<file path="src/rtl/mips_pkg.sv">
// Shared MIPS control definitions: opcode/func constants, ALU and extender codes, FSM states.
package mips_pkg;

    localparam int unsigned OP_W    = 6;
    localparam int unsigned FUNC_W  = 6;
    localparam int unsigned ALU_W   = 5;
    localparam int unsigned EXT_W   = 2;
    localparam int unsigned STATE_W = 4;
    localparam int unsigned CNT_W   = 8;

    localparam logic [OP_W-1:0] OP_R    = 6'b000000;
    localparam logic [OP_W-1:0] OP_J    = 6'b000010;
    localparam logic [OP_W-1:0] OP_BEQ  = 6'b000100;
    localparam logic [OP_W-1:0] OP_BNE  = 6'b000101;
    localparam logic [OP_W-1:0] OP_ADDI = 6'b001000;
    localparam logic [OP_W-1:0] OP_SLTI = 6'b001010;
    localparam logic [OP_W-1:0] OP_ORI  = 6'b001101;
    localparam logic [OP_W-1:0] OP_LUI  = 6'b001111;
    localparam logic [OP_W-1:0] OP_LW   = 6'b100011;
    localparam logic [OP_W-1:0] OP_SW   = 6'b101011;

    localparam logic [FUNC_W-1:0] FN_SLL = 6'b000000;
    localparam logic [FUNC_W-1:0] FN_SRL = 6'b000010;
    localparam logic [FUNC_W-1:0] FN_ADD = 6'b100000;
    localparam logic [FUNC_W-1:0] FN_SUB = 6'b100010;
    localparam logic [FUNC_W-1:0] FN_AND = 6'b100100;
    localparam logic [FUNC_W-1:0] FN_OR  = 6'b100101;
    localparam logic [FUNC_W-1:0] FN_SLT = 6'b101010;

    localparam logic [ALU_W-1:0] ALU_ADD = 5'd0;
    localparam logic [ALU_W-1:0] ALU_SUB = 5'd1;
    localparam logic [ALU_W-1:0] ALU_AND = 5'd2;
    localparam logic [ALU_W-1:0] ALU_OR  = 5'd3;
    localparam logic [ALU_W-1:0] ALU_SLT = 5'd4;
    localparam logic [ALU_W-1:0] ALU_SLL = 5'd5;
    localparam logic [ALU_W-1:0] ALU_SRL = 5'd6;
    localparam logic [ALU_W-1:0] ALU_LUI = 5'd7;

    localparam logic [EXT_W-1:0] EXT_ZERO = 2'd0;
    localparam logic [EXT_W-1:0] EXT_SIGN = 2'd1;
    localparam logic [EXT_W-1:0] EXT_LUI  = 2'd2;

    typedef enum logic [STATE_W-1:0] {
        ST_FETCH   = 4'd0,
        ST_DECODE  = 4'd1,
        ST_MEM_ADR = 4'd2,
        ST_MEM_RD  = 4'd3,
        ST_MEM_WB  = 4'd4,
        ST_MEM_WR  = 4'd5,
        ST_EXEC    = 4'd6,
        ST_R_WB    = 4'd7,
        ST_BRANCH  = 4'd8,
        ST_JUMP    = 4'd9,
        ST_I_EXEC  = 4'd10,
        ST_I_WB    = 4'd11,
        ST_HALT    = 4'd15
    } state_t;

endpackage

</file>
<file path="src/rtl/mips_mc_ctrl_if.sv">
// Control <-> datapath/memory bundle: decoded fields and handshake in, per-state strobes out.
interface mips_mc_ctrl_if
    import mips_pkg::*;
#(
    parameter int unsigned ALUCTR_W = 5,
    parameter int unsigned EXTOP_W  = 2
);
    logic [OP_W-1:0]     op;
    logic [FUNC_W-1:0]   func;
    logic                zero;
    logic                mem_ready;
    logic                mem_req;
    logic                mem_wr;
    logic                i_or_d;
    logic                ir_wr;
    logic                pc_wr;
    logic                pc_wr_cond;
    logic [1:0]          pc_src;
    logic                alu_src_a;
    logic [1:0]          alu_src_b;
    logic [ALUCTR_W-1:0] alu_ctr;
    logic [EXTOP_W-1:0]  ext_op;
    logic                reg_wr;
    logic                reg_dst;
    logic                mem_to_reg;

    modport master (
        input  op, func, zero, mem_ready,
        output mem_req, mem_wr, i_or_d, ir_wr, pc_wr, pc_wr_cond, pc_src,
               alu_src_a, alu_src_b, alu_ctr, ext_op, reg_wr, reg_dst, mem_to_reg
    );

    modport slave (
        output op, func, zero, mem_ready,
        input  mem_req, mem_wr, i_or_d, ir_wr, pc_wr, pc_wr_cond, pc_src,
               alu_src_a, alu_src_b, alu_ctr, ext_op, reg_wr, reg_dst, mem_to_reg
    );
endinterface

</file>
<file path="src/rtl/mips_alu_dec.sv">
// Combinational op/func decode to ALU operation plus a legal-instruction flag.
module mips_alu_dec
    import mips_pkg::*;
(
    input  logic [OP_W-1:0]   op,
    input  logic [FUNC_W-1:0] func,
    output logic [ALU_W-1:0]  alu_ctr,
    output logic              legal
);

    always_comb begin
        alu_ctr = ALU_ADD;
        legal   = 1'b1;
        case (op)
            OP_R: begin
                case (func)
                    FN_ADD:  alu_ctr = ALU_ADD;
                    FN_SUB:  alu_ctr = ALU_SUB;
                    FN_AND:  alu_ctr = ALU_AND;
                    FN_OR:   alu_ctr = ALU_OR;
                    FN_SLT:  alu_ctr = ALU_SLT;
                    FN_SLL:  alu_ctr = ALU_SLL;
                    FN_SRL:  alu_ctr = ALU_SRL;
                    default: legal   = 1'b0;
                endcase
            end
            OP_LW, OP_SW, OP_J, OP_ADDI: alu_ctr = ALU_ADD;
            OP_BEQ, OP_BNE:              alu_ctr = ALU_SUB;
            OP_ORI:                      alu_ctr = ALU_OR;
            OP_LUI:                      alu_ctr = ALU_LUI;
            OP_SLTI:                     alu_ctr = ALU_SLT;
            default:                     legal   = 1'b0;
        endcase
    end

endmodule

</file>
<file path="src/rtl/mips_mc_ctrl.sv">
// Multi-cycle MIPS control FSM: per-state datapath strobes, memory wait states,
// access watchdog and sticky illegal-instruction trap.
module mips_mc_ctrl
    import mips_pkg::*;
#(
    parameter int unsigned ALUCTR_W = 5,
    parameter int unsigned EXTOP_W  = 2,
    parameter int unsigned MEM_WAIT = 1,
    parameter int unsigned TMO_CYC  = 255
) (
    input  logic               clk,
    input  logic               rst,
    mips_mc_ctrl_if.master     bus,
    output logic               illegal,
    output logic               mem_tmo,
    output logic [STATE_W-1:0] state_o
);

    localparam logic             WAIT_EN  = (MEM_WAIT != 0);
    localparam logic [CNT_W-1:0] TMO_LAST = CNT_W'(TMO_CYC - 1);

    state_t           state, state_nxt, dec_st;
    logic [CNT_W-1:0] cnt;
    logic             hold_c, illegal_set, tmo_set, ready_c, tmo_hit_c;
    logic             dec_legal;
    logic [ALU_W-1:0] dec_alu;

    logic             mem_req_c, mem_wr_c, i_or_d_c, ir_wr_c, pc_wr_c, pc_wr_cond_c;
    logic             alu_src_a_c, reg_wr_c, reg_dst_c, mem_to_reg_c;
    logic [1:0]       pc_src_c, alu_src_b_c;
    logic [ALU_W-1:0] alu_c;
    logic [EXT_W-1:0] ext_c;

    mips_alu_dec u_alu_dec (
        .op      (bus.op),
        .func    (bus.func),
        .alu_ctr (dec_alu),
        .legal   (dec_legal)
    );

    // While rst is high the idle HALT decode keeps every strobe quiet.
    assign dec_st    = rst ? ST_HALT : state;
    assign ready_c   = !WAIT_EN || bus.mem_ready;
    assign tmo_hit_c = WAIT_EN && (cnt == TMO_LAST);

    always_ff @(posedge clk) begin
        if (rst) begin
            state   <= ST_FETCH;
            cnt     <= '0;
            illegal <= 1'b0;
            mem_tmo <= 1'b0;
        end else begin
            state <= state_nxt;
            cnt   <= hold_c ? cnt + CNT_W'(1) : '0;
            if (illegal_set) illegal <= 1'b1;
            if (tmo_set)     mem_tmo <= 1'b1;
        end
    end

    always_comb begin
        state_nxt    = state;
        hold_c       = 1'b0;
        illegal_set  = 1'b0;
        tmo_set      = 1'b0;
        mem_req_c    = 1'b0;
        mem_wr_c     = 1'b0;
        i_or_d_c     = 1'b0;
        ir_wr_c      = 1'b0;
        pc_wr_c      = 1'b0;
        pc_wr_cond_c = 1'b0;
        pc_src_c     = 2'd0;
        alu_src_a_c  = 1'b0;
        alu_src_b_c  = 2'd0;
        alu_c        = ALU_ADD;
        ext_c        = EXT_ZERO;
        reg_wr_c     = 1'b0;
        reg_dst_c    = 1'b0;
        mem_to_reg_c = 1'b0;
        case (dec_st)
            ST_FETCH: begin
                mem_req_c   = 1'b1;
                alu_src_b_c = 2'd1;
                if (ready_c) begin
                    ir_wr_c   = 1'b1;
                    pc_wr_c   = 1'b1;
                    state_nxt = ST_DECODE;
                end else if (tmo_hit_c) begin
                    tmo_set   = 1'b1;
                    state_nxt = ST_HALT;
                end else begin
                    hold_c = 1'b1;
                end
            end
            ST_DECODE: begin
                alu_src_b_c = 2'd3;
                ext_c       = EXT_SIGN;
                if (!dec_legal) begin
                    illegal_set = 1'b1;
                    state_nxt   = ST_FETCH;
                end else begin
                    case (bus.op)
                        OP_R:           state_nxt = ST_EXEC;
                        OP_LW, OP_SW:   state_nxt = ST_MEM_ADR;
                        OP_BEQ, OP_BNE: state_nxt = ST_BRANCH;
                        OP_J:           state_nxt = ST_JUMP;
                        default:        state_nxt = ST_I_EXEC;
                    endcase
                end
            end
            ST_MEM_ADR: begin
                alu_src_a_c = 1'b1;
                alu_src_b_c = 2'd2;
                ext_c       = EXT_SIGN;
                state_nxt   = (bus.op == OP_SW) ? ST_MEM_WR : ST_MEM_RD;
            end
            ST_MEM_RD, ST_MEM_WR: begin
                mem_req_c = 1'b1;
                i_or_d_c  = 1'b1;
                mem_wr_c  = (dec_st == ST_MEM_WR);
                if (ready_c) begin
                    state_nxt = (dec_st == ST_MEM_WR) ? ST_FETCH : ST_MEM_WB;
                end else if (tmo_hit_c) begin
                    tmo_set   = 1'b1;
                    state_nxt = ST_HALT;
                end else begin
                    hold_c = 1'b1;
                end
            end
            ST_MEM_WB: begin
                reg_wr_c     = 1'b1;
                mem_to_reg_c = 1'b1;
                state_nxt    = ST_FETCH;
            end
            ST_EXEC: begin
                alu_src_a_c = 1'b1;
                alu_c       = dec_alu;
                state_nxt   = ST_R_WB;
            end
            ST_R_WB: begin
                reg_wr_c  = 1'b1;
                reg_dst_c = 1'b1;
                state_nxt = ST_FETCH;
            end
            ST_I_EXEC: begin
                alu_src_b_c = 2'd2;
                alu_c       = dec_alu;
                ext_c       = (bus.op == OP_ORI) ? EXT_ZERO :
                              (bus.op == OP_LUI) ? EXT_LUI  : EXT_SIGN;
                state_nxt   = ST_I_WB;
            end
            ST_I_WB: begin
                reg_wr_c  = 1'b1;
                state_nxt = ST_FETCH;
            end
            ST_BRANCH: begin
                alu_src_a_c  = 1'b1;
                alu_c        = ALU_SUB;
                pc_src_c     = 2'd1;
                pc_wr_cond_c = (bus.op == OP_BEQ) ? bus.zero : !bus.zero;
                state_nxt    = ST_FETCH;
            end
            ST_JUMP: begin
                pc_wr_c   = 1'b1;
                pc_src_c  = 2'd2;
                state_nxt = ST_FETCH;
            end
            ST_HALT:  state_nxt = ST_HALT;
            default:  state_nxt = ST_FETCH;
        endcase
    end

    assign bus.mem_req    = mem_req_c;
    assign bus.mem_wr     = mem_wr_c;
    assign bus.i_or_d     = i_or_d_c;
    assign bus.ir_wr      = ir_wr_c;
    assign bus.pc_wr      = pc_wr_c;
    assign bus.pc_wr_cond = pc_wr_cond_c;
    assign bus.pc_src     = pc_src_c;
    assign bus.alu_src_a  = alu_src_a_c;
    assign bus.alu_src_b  = alu_src_b_c;
    assign bus.alu_ctr    = ALUCTR_W'(alu_c);
    assign bus.ext_op     = EXTOP_W'(ext_c);
    assign bus.reg_wr     = reg_wr_c;
    assign bus.reg_dst    = reg_dst_c;
    assign bus.mem_to_reg = mem_to_reg_c;
    assign state_o        = state;

endmodule

</file>
<file path="src/flat_wrapper.sv">
// flat-port wrapper written by rule: the top's interface ports become plain ports
module mips_mc_ctrl_flat import mips_pkg::*;
#(
    parameter int unsigned ALUCTR_W = 5,
    parameter int unsigned EXTOP_W  = 2,
    parameter int unsigned MEM_WAIT = 1,
    parameter int unsigned TMO_CYC  = 255
)
  (clk, rst, illegal, mem_tmo, state_o, bus_op, bus_func, bus_zero, bus_mem_ready, bus_mem_req, bus_mem_wr, bus_i_or_d, bus_ir_wr, bus_pc_wr, bus_pc_wr_cond, bus_pc_src, bus_alu_src_a, bus_alu_src_b, bus_alu_ctr, bus_ext_op, bus_reg_wr, bus_reg_dst, bus_mem_to_reg);
  mips_mc_ctrl_if #(.ALUCTR_W(ALUCTR_W), .EXTOP_W(EXTOP_W)) bus_i ();
  input  logic clk;
  input  logic rst;
  output logic illegal;
  output logic mem_tmo;
  output logic [STATE_W-1:0] state_o;
  input wire logic [$bits(bus_i.op)-1:0] bus_op;
  input wire logic [$bits(bus_i.func)-1:0] bus_func;
  input wire logic [$bits(bus_i.zero)-1:0] bus_zero;
  input wire logic [$bits(bus_i.mem_ready)-1:0] bus_mem_ready;
  output wire logic [$bits(bus_i.mem_req)-1:0] bus_mem_req;
  output wire logic [$bits(bus_i.mem_wr)-1:0] bus_mem_wr;
  output wire logic [$bits(bus_i.i_or_d)-1:0] bus_i_or_d;
  output wire logic [$bits(bus_i.ir_wr)-1:0] bus_ir_wr;
  output wire logic [$bits(bus_i.pc_wr)-1:0] bus_pc_wr;
  output wire logic [$bits(bus_i.pc_wr_cond)-1:0] bus_pc_wr_cond;
  output wire logic [$bits(bus_i.pc_src)-1:0] bus_pc_src;
  output wire logic [$bits(bus_i.alu_src_a)-1:0] bus_alu_src_a;
  output wire logic [$bits(bus_i.alu_src_b)-1:0] bus_alu_src_b;
  output wire logic [$bits(bus_i.alu_ctr)-1:0] bus_alu_ctr;
  output wire logic [$bits(bus_i.ext_op)-1:0] bus_ext_op;
  output wire logic [$bits(bus_i.reg_wr)-1:0] bus_reg_wr;
  output wire logic [$bits(bus_i.reg_dst)-1:0] bus_reg_dst;
  output wire logic [$bits(bus_i.mem_to_reg)-1:0] bus_mem_to_reg;
  assign bus_i.op = bus_op;
  assign bus_i.func = bus_func;
  assign bus_i.zero = bus_zero;
  assign bus_i.mem_ready = bus_mem_ready;
  assign bus_mem_req = bus_i.mem_req;
  assign bus_mem_wr = bus_i.mem_wr;
  assign bus_i_or_d = bus_i.i_or_d;
  assign bus_ir_wr = bus_i.ir_wr;
  assign bus_pc_wr = bus_i.pc_wr;
  assign bus_pc_wr_cond = bus_i.pc_wr_cond;
  assign bus_pc_src = bus_i.pc_src;
  assign bus_alu_src_a = bus_i.alu_src_a;
  assign bus_alu_src_b = bus_i.alu_src_b;
  assign bus_alu_ctr = bus_i.alu_ctr;
  assign bus_ext_op = bus_i.ext_op;
  assign bus_reg_wr = bus_i.reg_wr;
  assign bus_reg_dst = bus_i.reg_dst;
  assign bus_mem_to_reg = bus_i.mem_to_reg;
  mips_mc_ctrl #(.ALUCTR_W(ALUCTR_W), .EXTOP_W(EXTOP_W), .MEM_WAIT(MEM_WAIT), .TMO_CYC(TMO_CYC)) u_core (.clk(clk), .rst(rst), .bus(bus_i), .illegal(illegal), .mem_tmo(mem_tmo), .state_o(state_o));
endmodule
</file>
<file path="config.mk">
export PLATFORM = asap7
export DESIGN_NAME = mips_mc_ctrl_flat
export DESIGN_NICKNAME = d
export VERILOG_FILES = /design/src/rtl/mips_pkg.sv /design/src/rtl/mips_mc_ctrl_if.sv /design/src/rtl/mips_alu_dec.sv /design/src/rtl/mips_mc_ctrl.sv /design/src/flat_wrapper.sv
export SDC_FILE = /design/constraint.sdc
export NUM_CORES = 1
export LEC_CHECK = 0
export BUFFER_PORTS_ARGS = -buffer_cell BUFx2_ASAP7_75t_R
export CORE_ASPECT_RATIO = 0.5
export CORE_MARGIN = 1.2
export CORE_UTILIZATION = 30
export CORNER = BC
export CTS_BUF_LIST = BUFx4_ASAP7_75t_R
export DETAILED_ROUTE_END_ITERATION = 6
export MAX_ROUTING_LAYER = M5
export SLEW_MARGIN = 40
export SYNTH_ARGS = -nofsm -noshare
export SYNTH_HDL_FRONTEND = slang
export SYNTH_SLANG_ARGS = --single-unit
</file>
<file path="constraint.sdc">
# times in ps, capacitances in fF
create_clock -name clk -period 420 [get_ports clk]
set_input_delay 63 -clock clk [delete_from_list [all_inputs] [get_ports clk]]
set_output_delay 63 -clock clk [all_outputs]
set_load 2 [all_outputs]
</file>
## Word level (Yosys, flattened, before mapping)

Index checks and enable logic that the tools add are counted.

| word-level totals | value |
|---|---|
| register bits | 14 |
| input bits | 16 |
| output and inout bits | 27 |
| logic and storage cells | 89 |

| cells by class | value |
|---|---|
| add/sub/neg operators | 1 |
| equality and inequality tests | 28 |
| muxes and demuxes | 39 |
| bitwise gates (word level) | 1 |
| reductions and logical operators | 16 |

Operators with widths:

| kind | number |
|---|---|
| == test 6 bit, second input constant | 7 |
| one-hot mux 4 bit (7 select lines) | 1 |
| == test 6 x 4 -> 1 bit, second input constant | 4 |
| == test 4 bit, second input constant | 5 |
| 2-to-1 mux 1 bit | 20 |
| 2-to-1 mux 4 bit | 5 |
| one-hot mux 3 bit (6 select lines) | 1 |
| == test 4 x 3 -> 1 bit, second input constant | 4 |
| one-hot mux 4 bit (4 select lines) | 1 |
| one-hot mux 3 bit (5 select lines) | 1 |
| OR reduction 2 bit | 7 |
| == test 6 x 2 -> 1 bit, second input constant | 2 |
| == test 6 x 3 -> 1 bit, second input constant | 2 |
| zero test 6 bit | 2 |
| OR reduction 3 bit | 3 |
| OR reduction 9 bit | 1 |
| adder 8 x 1 -> 8 bit, second input constant | 1 |
| == test 4 x 2 -> 1 bit, second input constant | 2 |
| == test 8 bit, second input constant | 1 |
| one-hot mux 2 bit (2 select lines) | 2 |
| OR reduction 7 bit | 1 |
| 2-to-1 mux 3 bit | 2 |
| one-hot mux 2 bit (3 select lines) | 1 |
| one-hot mux 3 bit (2 select lines) | 1 |
| other kinds (6) | 8 |

## Logic depth before layout (Yosys ltp)

Gate-level depths: netlist of run 1.

| logic depth | value |
|---|---|
| word-level depth | 6 |
| gate-level depth with buffers | 6 |

## By module

Synthesis of run 1 repeated with hierarchy kept, for this count alone.

| second synthesis, totals | value |
|---|---|
| cell total of the unflattened synthesis | 195 |
| area, all modules | 21.185 sq um |

Modules (own cells, without submodules):

| module | times used | cells an instance | area each (sq um) | seq. area each (sq um) |
|---|---|---|---|---|
| mips_mc_ctrl | 1 | 153 | 17.627 | 4.082 |
| mips_alu_dec | 1 | 42 | 3.558 | 0.000 |

## Least setup slack after synthesis of run 1

OpenSTA, ideal clock, no wires.

| timing path | value |
|---|---|
| path type | in2out |
| start | input bus_op[0] |
| end | output bus_alu_ctr[0] |
| arrival time | 186.7 ps |
| data required time | 357.0 ps |
| slack | 170.3 ps |
| cell stages on the path | 6 |
| path through | BUFx3 OR4x1 OR3x1 OR2x2 OAI21x1 AO21x1 |

| between the ends | value |
|---|---|
| cells in the longest elaborated chain, start to end | 4 |
| elaborated cells on any way between the ends | 9 |
| classes of those cells | eq/ne: 5; mux: 2; reduce/logical: 2 |

Ends and longest elaborated chain:

| item | line | text |
|---|---|---|
| from (decl) | flat_wrapper.sv:16 | `input wire logic [$bits(bus_i.op)-1:0] bus_op;` |
| == test 6 x 3 -> 1 bit | mips_alu_dec.sv:14 | `case (op)` |
| OR reduction 2 bit | mips_alu_dec.sv:14 |  |
| one-hot mux 3 bit (5 select lines) * | mips_alu_dec.sv:14 |  |
| one-hot mux 3 bit (2 select lines) * | mips_mc_ctrl.sv:79 | `case (dec_st)` |
| to (decl) | flat_wrapper.sv:29 | `output wire logic [$bits(bus_i.alu_ctr)-1:0] bus_alu_ctr;` |

Every way passes the cells marked *; elsewhere a longest branch is shown, timed or not.

## Worst setup path in the final report of run 1

| timing path | value |
|---|---|
| start | register u_core.state[3] (netlist: u_core.state_o[3]) |
| end | output bus_alu_ctr[2] |

| between the ends | value |
|---|---|
| cells in the longest elaborated chain, start to end | 4 |
| elaborated cells on any way between the ends | 6 |
| classes of those cells | eq/ne: 3; mux: 2; reduce/logical: 1 |

Ends and longest elaborated chain:

| item | line | text |
|---|---|---|
| from (decl) | mips_mc_ctrl.sv:22 | `state_t state, state_nxt, dec_st;` |
| from (signal assigned) | mips_mc_ctrl.sv:53 | `state <= state_nxt;` |
| 2-to-1 mux 4 bit * | mips_mc_ctrl.sv:42 | `assign dec_st = rst ? ST_HALT : state;` |
| == test 4 x 3 -> 1 bit / == test 4 bit (equally long branches) | mips_mc_ctrl.sv:79 |  |
| OR reduction 2 bit (no line) | -- |  |
| one-hot mux 3 bit (2 select lines) * | mips_mc_ctrl.sv:79 |  |

Marks and branches as above.

==> results of run 1 <==
==> per-layer routing <==
layer  GRT usage (%)  vias up  share of wire, %
M1                 -      728                 -
M2              10.8      935                42
M3              9.94       91                47
M4              1.33       30               6.1
M5              1.78        0               5.5
M6                 -        0                 0
M7                 -        -                 0
==> flip-flops by register name, indices dropped and copies added (netlist names) <==
register / count
u_core.state_o: 4
u_core.mem_tmo: 1
u_core.illegal: 1
u_core.cnt: 8
==> logic make-up after synthesis <==
kind of cell    count (synthesis)
simple gates                   98
other cells                     1
xor+xnor                        7
compound gates                 39
buf+inv                        32
flops                          14
==> per-stage QoR <==
step | hold WS [ps] | utilization, % | power [mW] | cells | worst slack [ps]
floorplan | 35.2 | - | 0.118 | 192 | 170
global placement | 36.5 | 36.1 | 0.131 | 262 | 149
detailed placement | 37.1 | 36.1 | 0.131 | 262 | 147
CTS | 37.4 | 36.5 | 0.163 | 265 | 134
global route | 39.2 | 36.5 | 0.169 | 265 | 126
finish | 37.0 | 36.5 | 0.162 | 265 | 135
==> area by class of cell <==
cell class	instances	area (um^2)
Fill cell	367	42.7
Multi-Input combinational cell	144	15.0
Sequential cell	14	4.08
Timing Repair Buffer	40	2.92
Tap cell	42	1.22
Inverter	20	0.948
Clock buffer	3	0.306
Tie cell	2	0.0875
==> power by group through the flow <==
| stage | Clock, mW | Combinational, mW | Sequential, mW |
|---|---|---|---|
| floorplan | 0 | 0.0606 | 0.0577 |
| global placement | 0 | 0.0660 | 0.0648 |
| detailed placement | 0 | 0.0663 | 0.0649 |
| CTS | 0.0335 | 0.0664 | 0.0633 |
| global route | 0.0353 | 0.0696 | 0.0638 |
| finish | 0.0329 | 0.0662 | 0.0633 |
==> worst min path at each step <==
stage / to / start / slack [ps] / depth (start not counted)
after floorplan: u_core.mem_tmo$_SDFFE_PP0P_ / u_core.mem_tmo$_SDFFE_PP0P_ / 35 / 1
after detailed placement: u_core.mem_tmo$_SDFFE_PP0P_ / u_core.mem_tmo$_SDFFE_PP0P_ / 37 / 1
after global placement: u_core.mem_tmo$_SDFFE_PP0P_ / u_core.mem_tmo$_SDFFE_PP0P_ / 37 / 1
after global routing: u_core.mem_tmo$_SDFFE_PP0P_ / u_core.mem_tmo$_SDFFE_PP0P_ / 39 / 1
after CTS: u_core.mem_tmo$_SDFFE_PP0P_ / u_core.mem_tmo$_SDFFE_PP0P_ / 37 / 1
final: u_core.mem_tmo$_SDFFE_PP0P_ / u_core.mem_tmo$_SDFFE_PP0P_ / 37 / 1
==> Yosys cell counts (all sizes together), types with 2 or more instances <==
cell    instances
OR4            10
INV            20
OR5             3
AND4            5
OA21            8
AO21           10
NOR2            9
OR3            12
NAND2          15
AOI221          2
BUF            12
OAI21           5
DFFHQN         14
XOR2            6
AND3           18
OR2            11
AOI21           6
OA211           3
AND2           13
==> results.py, run 1 <==
metrics = {
    "status": {
        "outcome": "finished, final reports clean",
    },
    "synth": {
        "synth_area_um2": 21.4,
        "synth_compound_area_share_pct": 22.0,
        "ys_types": 39,
        "synth_seq_area_share_pct": 19.1,
        "synthAdderAreaFrac_pct": 0,
        "netlist_instances": 191,
        "ys_async_sr_fraction_pct": 0,
        "synth_comb_area_leader": "simple AND/OR/NAND/NOR gates",
        "synth_xor_area_share_pct": 5.24,
        "synth_top_area_share_pct": 19.1,
        "synthSimpleGateAreaFrac_pct": 43.0,
        "avgSynthCellArea_um2": 0.112,
        "yosysTopAreaCell": "DFFHQNx1",
        "synthTopCellsByArea": "DFFHQNx1 19%, AND3x1 7.4%, NAND2x1 6.1%, AND2x2 4.9%, XOR2x2 4.5%",
        "yosys_warnings": 1,
        "synth_ff_type": "DFFHQNx1",
        "synth-seq-cells": 14,
    },
    "critical_path": {
        "endpoint": "bus_alu_ctr[2]",
        "crit_fanout": 17,
        "cp-end-kind": "output port",
        "max_stage_delay_ps": 86,
        "cpLargestDelayFamily": "flip-flops",
        "setup.worst_path.class": "flip-flop to output port",
        "critical_path_arrival_ps": 222,
        "reg2reg_from": "u_core.state_o[3]$_SDFF_PP0_",
        "cp-startpoint": "u_core.state_o[3]$_SDFF_PP0_",
        "crit_buf_inv": 1,
        "critical_path.cell_chain": "XOR2x2 > AND3x1 > OA21x2 > BUFx2",
        "cp_slowest_cell": "DFFHQNx1",
        "rrSetupSlack_ps": 205,
        "worst_setup_path_start_kind": "flip-flop",
        "worstRegToRegCells": 5,
        "rr_endpoint": "u_core.state_o[2]$_SDFF_PP0_",
        "critPathRequiredTime_ps": 357,
        "path_depth": 4,
    },
    "power_and_ir_drop": {
        "p_clk_share_pct": 20.3,
        "leakage_nw": 15.9,
        "intPower_mw": 0.104,
        "p_per_area_nw_per_um2": 6600,
        "vdd_ir_drop_max_uv": 1640,
        "sw_frac_of_total_pct": 36.0,
        "seqPwrFrac_pct": 39.0,
        "power_switching_mw": 0.0584,
        "power_frac_comb_pct": 40.8,
    },
    "clock_network": {
        "root_buffer": "BUFx4",
        "cts_num_sinks": 14,
        "clk_pin_slew_worst_paths_ps": 13,
        "h-tree-depth": 1,
        "hold_buffers": 0,
        "cts_tree": "built",
        "insertion_delay_ps": 37,
        "numCtsBuffers": 3,
        "cts_resized": 0,
        "cts_buffer_depth": 2,
        "postCtsSetupBuffers": 0,
    },
    "sta": {
        "finalSetupViolations": 0,
        "slew_headroom_pct": 61.2,
        "drv_slew": 0,
        "hold_viol_final": 0,
        "finalCritPeriodShare_pct": 67.9,
        "period_minus_slack_ps": 285,
        "tightest_slew_ps": 124,
        "tns_ps": 0,
        "fin_skew_ps": 1.84,
        "rsz0062_at_grt": "false",
        "fmax_ghz": 3.50,
    },
    "cells_and_area": {
        "synthToLayoutAreaGrowth_pct": 14.9,
        "antenna_cells": 0,
        "final_area_um2": 24.6,
        "drive_above_1_share_pct": 43.5,
        "final_common_cell": "BUFx2",
        "fin_nets": 241,
        "final_cell_mix": "40 x BUFx2, 18 x INVx1, 18 x AND3x1",
    },
    "die": {
        "die-height_um": 8.38,
        "placeableCoreArea_um2": 67.4,
        "die_area_um2": 120,
        "fp.dieW_um": 14.3,
        "rows": 21,
        "io_pins": 43,
        "initial_utilization_pct": 31.8,
    },
    "placement": {
        "io_buffer_count": 40,
        "dpl_cell_area_um2": 24.3,
        "routabilityCongestion": 0.597,
        "hpwl_um": 389,
    },
    "min_path": {
        "min_path_type": "flip-flop to flip-flop",
    },
    "job": {
        "cap_violations": 0,
    },
    "route": {
        "m3_length_um": 221,
        "first_iter_violations": 32,
        "avgRoutedWirePerCell_um": 1.79,
        "drc": 0,
        "wl_m4_um": 29,
        "viasPerCell": 6.73,
        "wl_m2_um": 197,
        "via_count": 1784,
        "drtPass1Iterations": 4,
        "wirelength_um": 474,
        "ant_nets": 0,
    },
    "global_route": {
        "grt_pass1_wl_um": 790,
        "grt_max_degree": 18,
        "grt_overflow": 0,
        "track_usage_pct": 6.41,
        "grt_pass1_vias": 1713,
    },
}
No activity file was read; power rests on OpenSTA's default activity.
==> inputs of run 2 (changes only) <==
==> constraint.sdc (replaced) <==
# times in ps, capacitances in fF
create_clock -name clk -period 296 [get_ports clk]
set_input_delay 44.4 -clock clk [delete_from_list [all_inputs] [get_ports clk]]
set_output_delay 44.4 -clock clk [all_outputs]
set_load 2 [all_outputs]
==> results.py, run 2 (same netlist as run 1, synthesis figures left out) <==
metrics = {
    "status": {
        "outcome": "finished, final reports clean",
    },
    "clock_network": {
        "cts_resized": 0,
        "hold_buffers": 0,
        "root_buffer": "BUFx4",
        "cts_tree": "built",
        "h-tree-depth": 1,
        "cts_buffer_depth": 2,
        "numCtsBuffers": 3,
        "clk_pin_slew_worst_paths_ps": 14,
        "postCtsSetupBuffers": 0,
        "insertion_delay_ps": 37,
        "cts_num_sinks": 14,
    },
    "sta": {
        "slew_headroom_pct": 73.6,
        "finalCritPeriodShare_pct": 88.7,
        "fmax_ghz": 3.81,
        "tns_ps": 0,
        "drv_slew": 0,
        "tightest_slew_ps": 84.6,
        "finalSetupViolations": 0,
        "fin_skew_ps": 1.44,
        "rsz0062_at_grt": "false",
        "hold_viol_final": 0,
        "period_minus_slack_ps": 263,
    },
    "global_route": {
        "grt_overflow": 0,
        "grt_pass1_vias": 1700,
        "track_usage_pct": 6.44,
        "grt_max_degree": 15,
        "grt_pass1_wl_um": 785,
    },
    "placement": {
        "routabilityCongestion": 0.613,
        "hpwl_um": 387,
        "io_buffer_count": 40,
    },
    "route": {
        "drtPass1Iterations": 4,
        "drc": 0,
        "avgRoutedWirePerCell_um": 1.79,
        "viasPerCell": 6.69,
        "first_iter_violations": 41,
        "ant_nets": 0,
        "via_count": 1794,
        "wirelength_um": 480,
    },
    "critical_path": {
        "setup.worst_path.class": "flip-flop to output port",
        "critical_path_arrival_ps": 218,
        "cp_slowest_cell": "DFFHQNx1",
        "critical_path.cell_chain": "INVx1 > AND2x2 > AND3x1 > OA21x2 > BUFx2",
        "max_stage_delay_ps": 68,
        "critPathRequiredTime_ps": 252,
        "crit_fanout": 13,
        "cp-end-kind": "output port",
        "crit_buf_inv": 2,
        "cpLargestDelayFamily": "flip-flops",
        "worst_setup_path_start_kind": "flip-flop",
    },
    "cells_and_area": {
        "synthToLayoutAreaGrowth_pct": 16.0,
        "final_cell_mix": "40 x BUFx2, 18 x INVx1, 18 x AND3x1",
        "final_common_cell": "BUFx2",
        "largest_reg_flops": 8,
        "fin_nets": 243,
        "antenna_cells": 0,
        "drive_above_1_share_pct": 44.2,
        "fillers": 369,
        "largest_register": "u_core.cnt",
    },
    "die": {
        "rows": 21,
        "die_area_um2": 120,
        "io_pins": 43,
        "initial_utilization_pct": 31.8,
        "fp.dieW_um": 14.3,
        "placeableCoreArea_um2": 67.4,
        "die-height_um": 8.38,
    },
    "power_and_ir_drop": {
        "p_per_area_nw_per_um2": 9470,
        "p_total_mw": 0.235,
        "vdd_ir_drop_max_uv": 1920,
        "leakage_nw": 16.1,
    },
    "min_path": {
        "min_path_type": "input pin to flip-flop",
    },
    "job": {
        "cap_violations": 0,
    },
}
[run 2: cell types whose count changed in the layout (fill, tap and decap cells not counted)]
cell	before	now
BUFx3	0	2
INVx2	1	2
[run 2: worst paths after layout]
path | start | cells past startpoint | end | slack, ps
max | u_core.state_o[1]$_SDFF_PP0_ | 5 | bus_alu_ctr[2] | 33
min | rst | 2 | u_core.mem_tmo$_SDFFE_PP0P_ | 22
max reg2reg | u_core.state_o[2]$_SDFF_PP0_ | 5 | u_core.state_o[2]$_SDFF_PP0_ | 80
min reg2reg | u_core.mem_tmo$_SDFFE_PP0P_ | 1 | u_core.mem_tmo$_SDFFE_PP0P_ | 37
[run 2: area by class of cell]
class                           count  area [um^2]  area share [%]
Clock buffer                        3        0.306            1.23
Tap cell                           42         1.22            4.93
Inverter                           20        0.948            3.81
Multi-Input combinational cell    144         15.0            60.6
Clock inverter                      1       0.0583           0.235
Tie cell                            2       0.0875           0.352
Timing Repair Buffer               42         3.09            12.4
Sequential cell                    14         4.08            16.4
[run 2: per-stage QoR]
| stage | setup WS [ps] | cell area [um^2] | instances | util, % | hold slack (ps) |
|---|---|---|---|---|---|
| 4_1_cts | 34.0 | 24.8 | 268 | 36.9 | 23.5 |
| 3_3_place_gp | 62.2 | 24.5 | 264 | 36.3 | 36.5 |
| 6_report | 33.3 | 24.8 | 268 | 36.9 | 22.4 |
| 5_1_grt | 24.8 | 24.8 | 268 | 36.9 | 23.5 |
| 2_1_floorplan | 83.5 | 21.5 | 192 | - | 35.2 |
| 3_5_place_dp | 59.6 | 24.5 | 264 | 36.3 | 36.9 |
[run 2: layer usage]
metal	up-vias	wire length, um	GRT usage [%]	part of all wire (%)
M7	-	0	-	0
M6	0	0	-	0
M5	0	20	1.53	4.2
M4	30	28	1.36	5.8
M3	104	218	9.67	45
M2	927	212	11.4	44
M1	733	-	-	-
[run 2: power breakdown]
part / switching [mW] / internal (mW)
Sequential: 0.0102 / 0.0763
Clock: 0.0251 / 0.0254
Combinational: 0.0509 / 0.0473
Total: 0.0862 / 0.149
==> inputs of run 3 (changes only) <==
==> constraint.sdc (replaced) <==
# times in ps, capacitances in fF
create_clock -name clk -period 285 [get_ports clk]
set_input_delay 42.75 -clock clk [delete_from_list [all_inputs] [get_ports clk]]
set_output_delay 42.75 -clock clk [all_outputs]
set_load 2 [all_outputs]
==> results.py, run 3 (same netlist as run 1, synthesis figures left out) <==
metrics = {
    "critical_path": {
        "cpLargestDelayFamily": "flip-flops",
        "critPathRequiredTime_ps": 242,
        "cp_slowest_cell": "DFFHQNx1",
        "cp-end-kind": "output port",
        "max_stage_delay_ps": 68,
        "critical_path.cell_chain": "INVx1 > AND2x2 > AND3x1 > OA21x2 > BUFx2",
        "crit_fanout": 13,
        "worst_setup_path_start_kind": "flip-flop",
        "setup.worst_path.class": "flip-flop to output port",
        "critical_path_arrival_ps": 215,
        "rrSetupSlack_ps": 68,
        "crit_buf_inv": 2,
    },
    "cells_and_area": {
        "final_cell_mix": "40 x BUFx2, 18 x INVx1, 18 x AND3x1",
        "synthToLayoutAreaGrowth_pct": 16.0,
        "drive_above_1_share_pct": 44.2,
        "largest_register": "u_core.cnt",
        "fillers": 355,
        "largest_reg_flops": 8,
        "ff_latch_area_um2": 4.08,
        "final_common_cell": "BUFx2",
        "antenna_cells": 0,
        "fin_nets": 243,
        "multiInputGateArea_um2": 15.0,
    },
    "route": {
        "first_iter_violations": 49,
        "wirelength_um": 485,
        "avgRoutedWirePerCell_um": 1.81,
        "ant_nets": 0,
        "drtPass1Iterations": 4,
        "drc": 0,
        "viasPerCell": 6.73,
        "via_count": 1803,
    },
    "global_route": {
        "grt_pass1_vias": 1690,
        "grt_max_degree": 15,
        "grt_overflow": 0,
        "grt_pass1_wl_um": 798,
        "track_usage_pct": 6.51,
    },
    "clock_network": {
        "cts_buffer_depth": 2,
        "postCtsSetupBuffers": 0,
        "h-tree-depth": 1,
        "clk_pin_slew_worst_paths_ps": 15,
        "hold_buffers": 0,
        "cts_tree": "built",
        "root_buffer": "BUFx4",
        "insertion_delay_ps": 38,
        "cts_resized": 0,
        "numCtsBuffers": 3,
        "cts_num_sinks": 14,
    },
    "power_and_ir_drop": {
        "p_per_area_nw_per_um2": 9880,
        "p_total_mw": 0.245,
        "leakage_nw": 16.1,
        "vdd_ir_drop_max_uv": 1640,
    },
    "sta": {
        "tns_ps": 0,
        "fin_hold_ws_ps": 20.6,
        "fmax_ghz": 3.87,
        "drv_slew": 0,
        "finalCritPeriodShare_pct": 90.6,
        "finalSetupViolations": 0,
        "slew_headroom_pct": 73.9,
        "rsz0062_at_grt": "false",
        "period_minus_slack_ps": 258,
        "fin_skew_ps": 1.94,
        "tightest_slew_ps": 83.5,
        "hold_viol_final": 0,
    },
    "die": {
        "rows": 21,
        "fp.dieW_um": 14.3,
        "placeableCoreArea_um2": 67.4,
        "io_pins": 43,
        "die-height_um": 8.38,
        "die_area_um2": 120,
        "initial_utilization_pct": 31.8,
    },
    "job": {
        "cap_violations": 0,
    },
    "placement": {
        "routabilityCongestion": 0.617,
        "io_buffer_count": 40,
        "hpwl_um": 395,
    },
    "status": {
        "outcome": "finished, final reports clean",
    },
    "min_path": {
        "min_path_type": "input pin to flip-flop",
    },
}
run 3: final timing paths:
check,endpoint,cells after the start,start
max,bus_alu_ctr[2],5,u_core.state_o[1]$_SDFF_PP0_
max reg2reg,u_core.state_o[0]$_SDFF_PP0_,5,u_core.state_o[2]$_SDFF_PP0_
min reg2reg,u_core.mem_tmo$_SDFFE_PP0P_,1,u_core.mem_tmo$_SDFFE_PP0P_
min,u_core.mem_tmo$_SDFFE_PP0P_,2,rst
run 3: layer usage:
metal | GRT usage, % | vias to the layer above | wire length, um
M7 | - | - | 0
M6 | - | 0 | 0
M5 | 1.75 | 0 | 29
M4 | 1.14 | 35 | 29
M3 | 10.1 | 108 | 216
M2 | 11.3 | 927 | 209
M1 | - | 733 | -
run 3: where the power goes:
| group | internal, mW | leakage [nW] | switching (mW) |
|---|---|---|---|
| logic | 0.0491 | 13.6 | 0.0531 |
| clock network | 0.0264 | 0.261 | 0.0273 |
| registers | 0.0793 | 2.29 | 0.0104 |
| total | 0.155 | 16.1 | 0.0908 |
run 3: cell type report:
cell class,instances,share of cell area [%]
Multi-Input combinational cell,144,60.6
Sequential cell,14,16.4
Timing Repair Buffer,42,12.4
Tap cell,42,4.93
Inverter,20,3.81
Clock buffer,3,1.23
Tie cell,2,0.352
Clock inverter,1,0.235
run 3: worst register-to-register path: stages (launching register included):
cell      delay (ps)
DFFHQNx1          73
INVx1             32
OR5x1             46
OR4x1             32
AND3x1            15
AOI21x1            8
run 3: stage by stage:
step                      utilization [%]  setup WS [ps]  instance area, um^2  cells
after floorplan                         -           75.8                 21.5    192
after detailed placement             36.3           52.6                 24.5    264
after global placement               36.3           54.6                 24.5    264
final                                36.9           26.8                 24.8    268
after global routing                 36.9           18.5                 24.8    268
after CTS                            36.9           26.4                 24.8    268
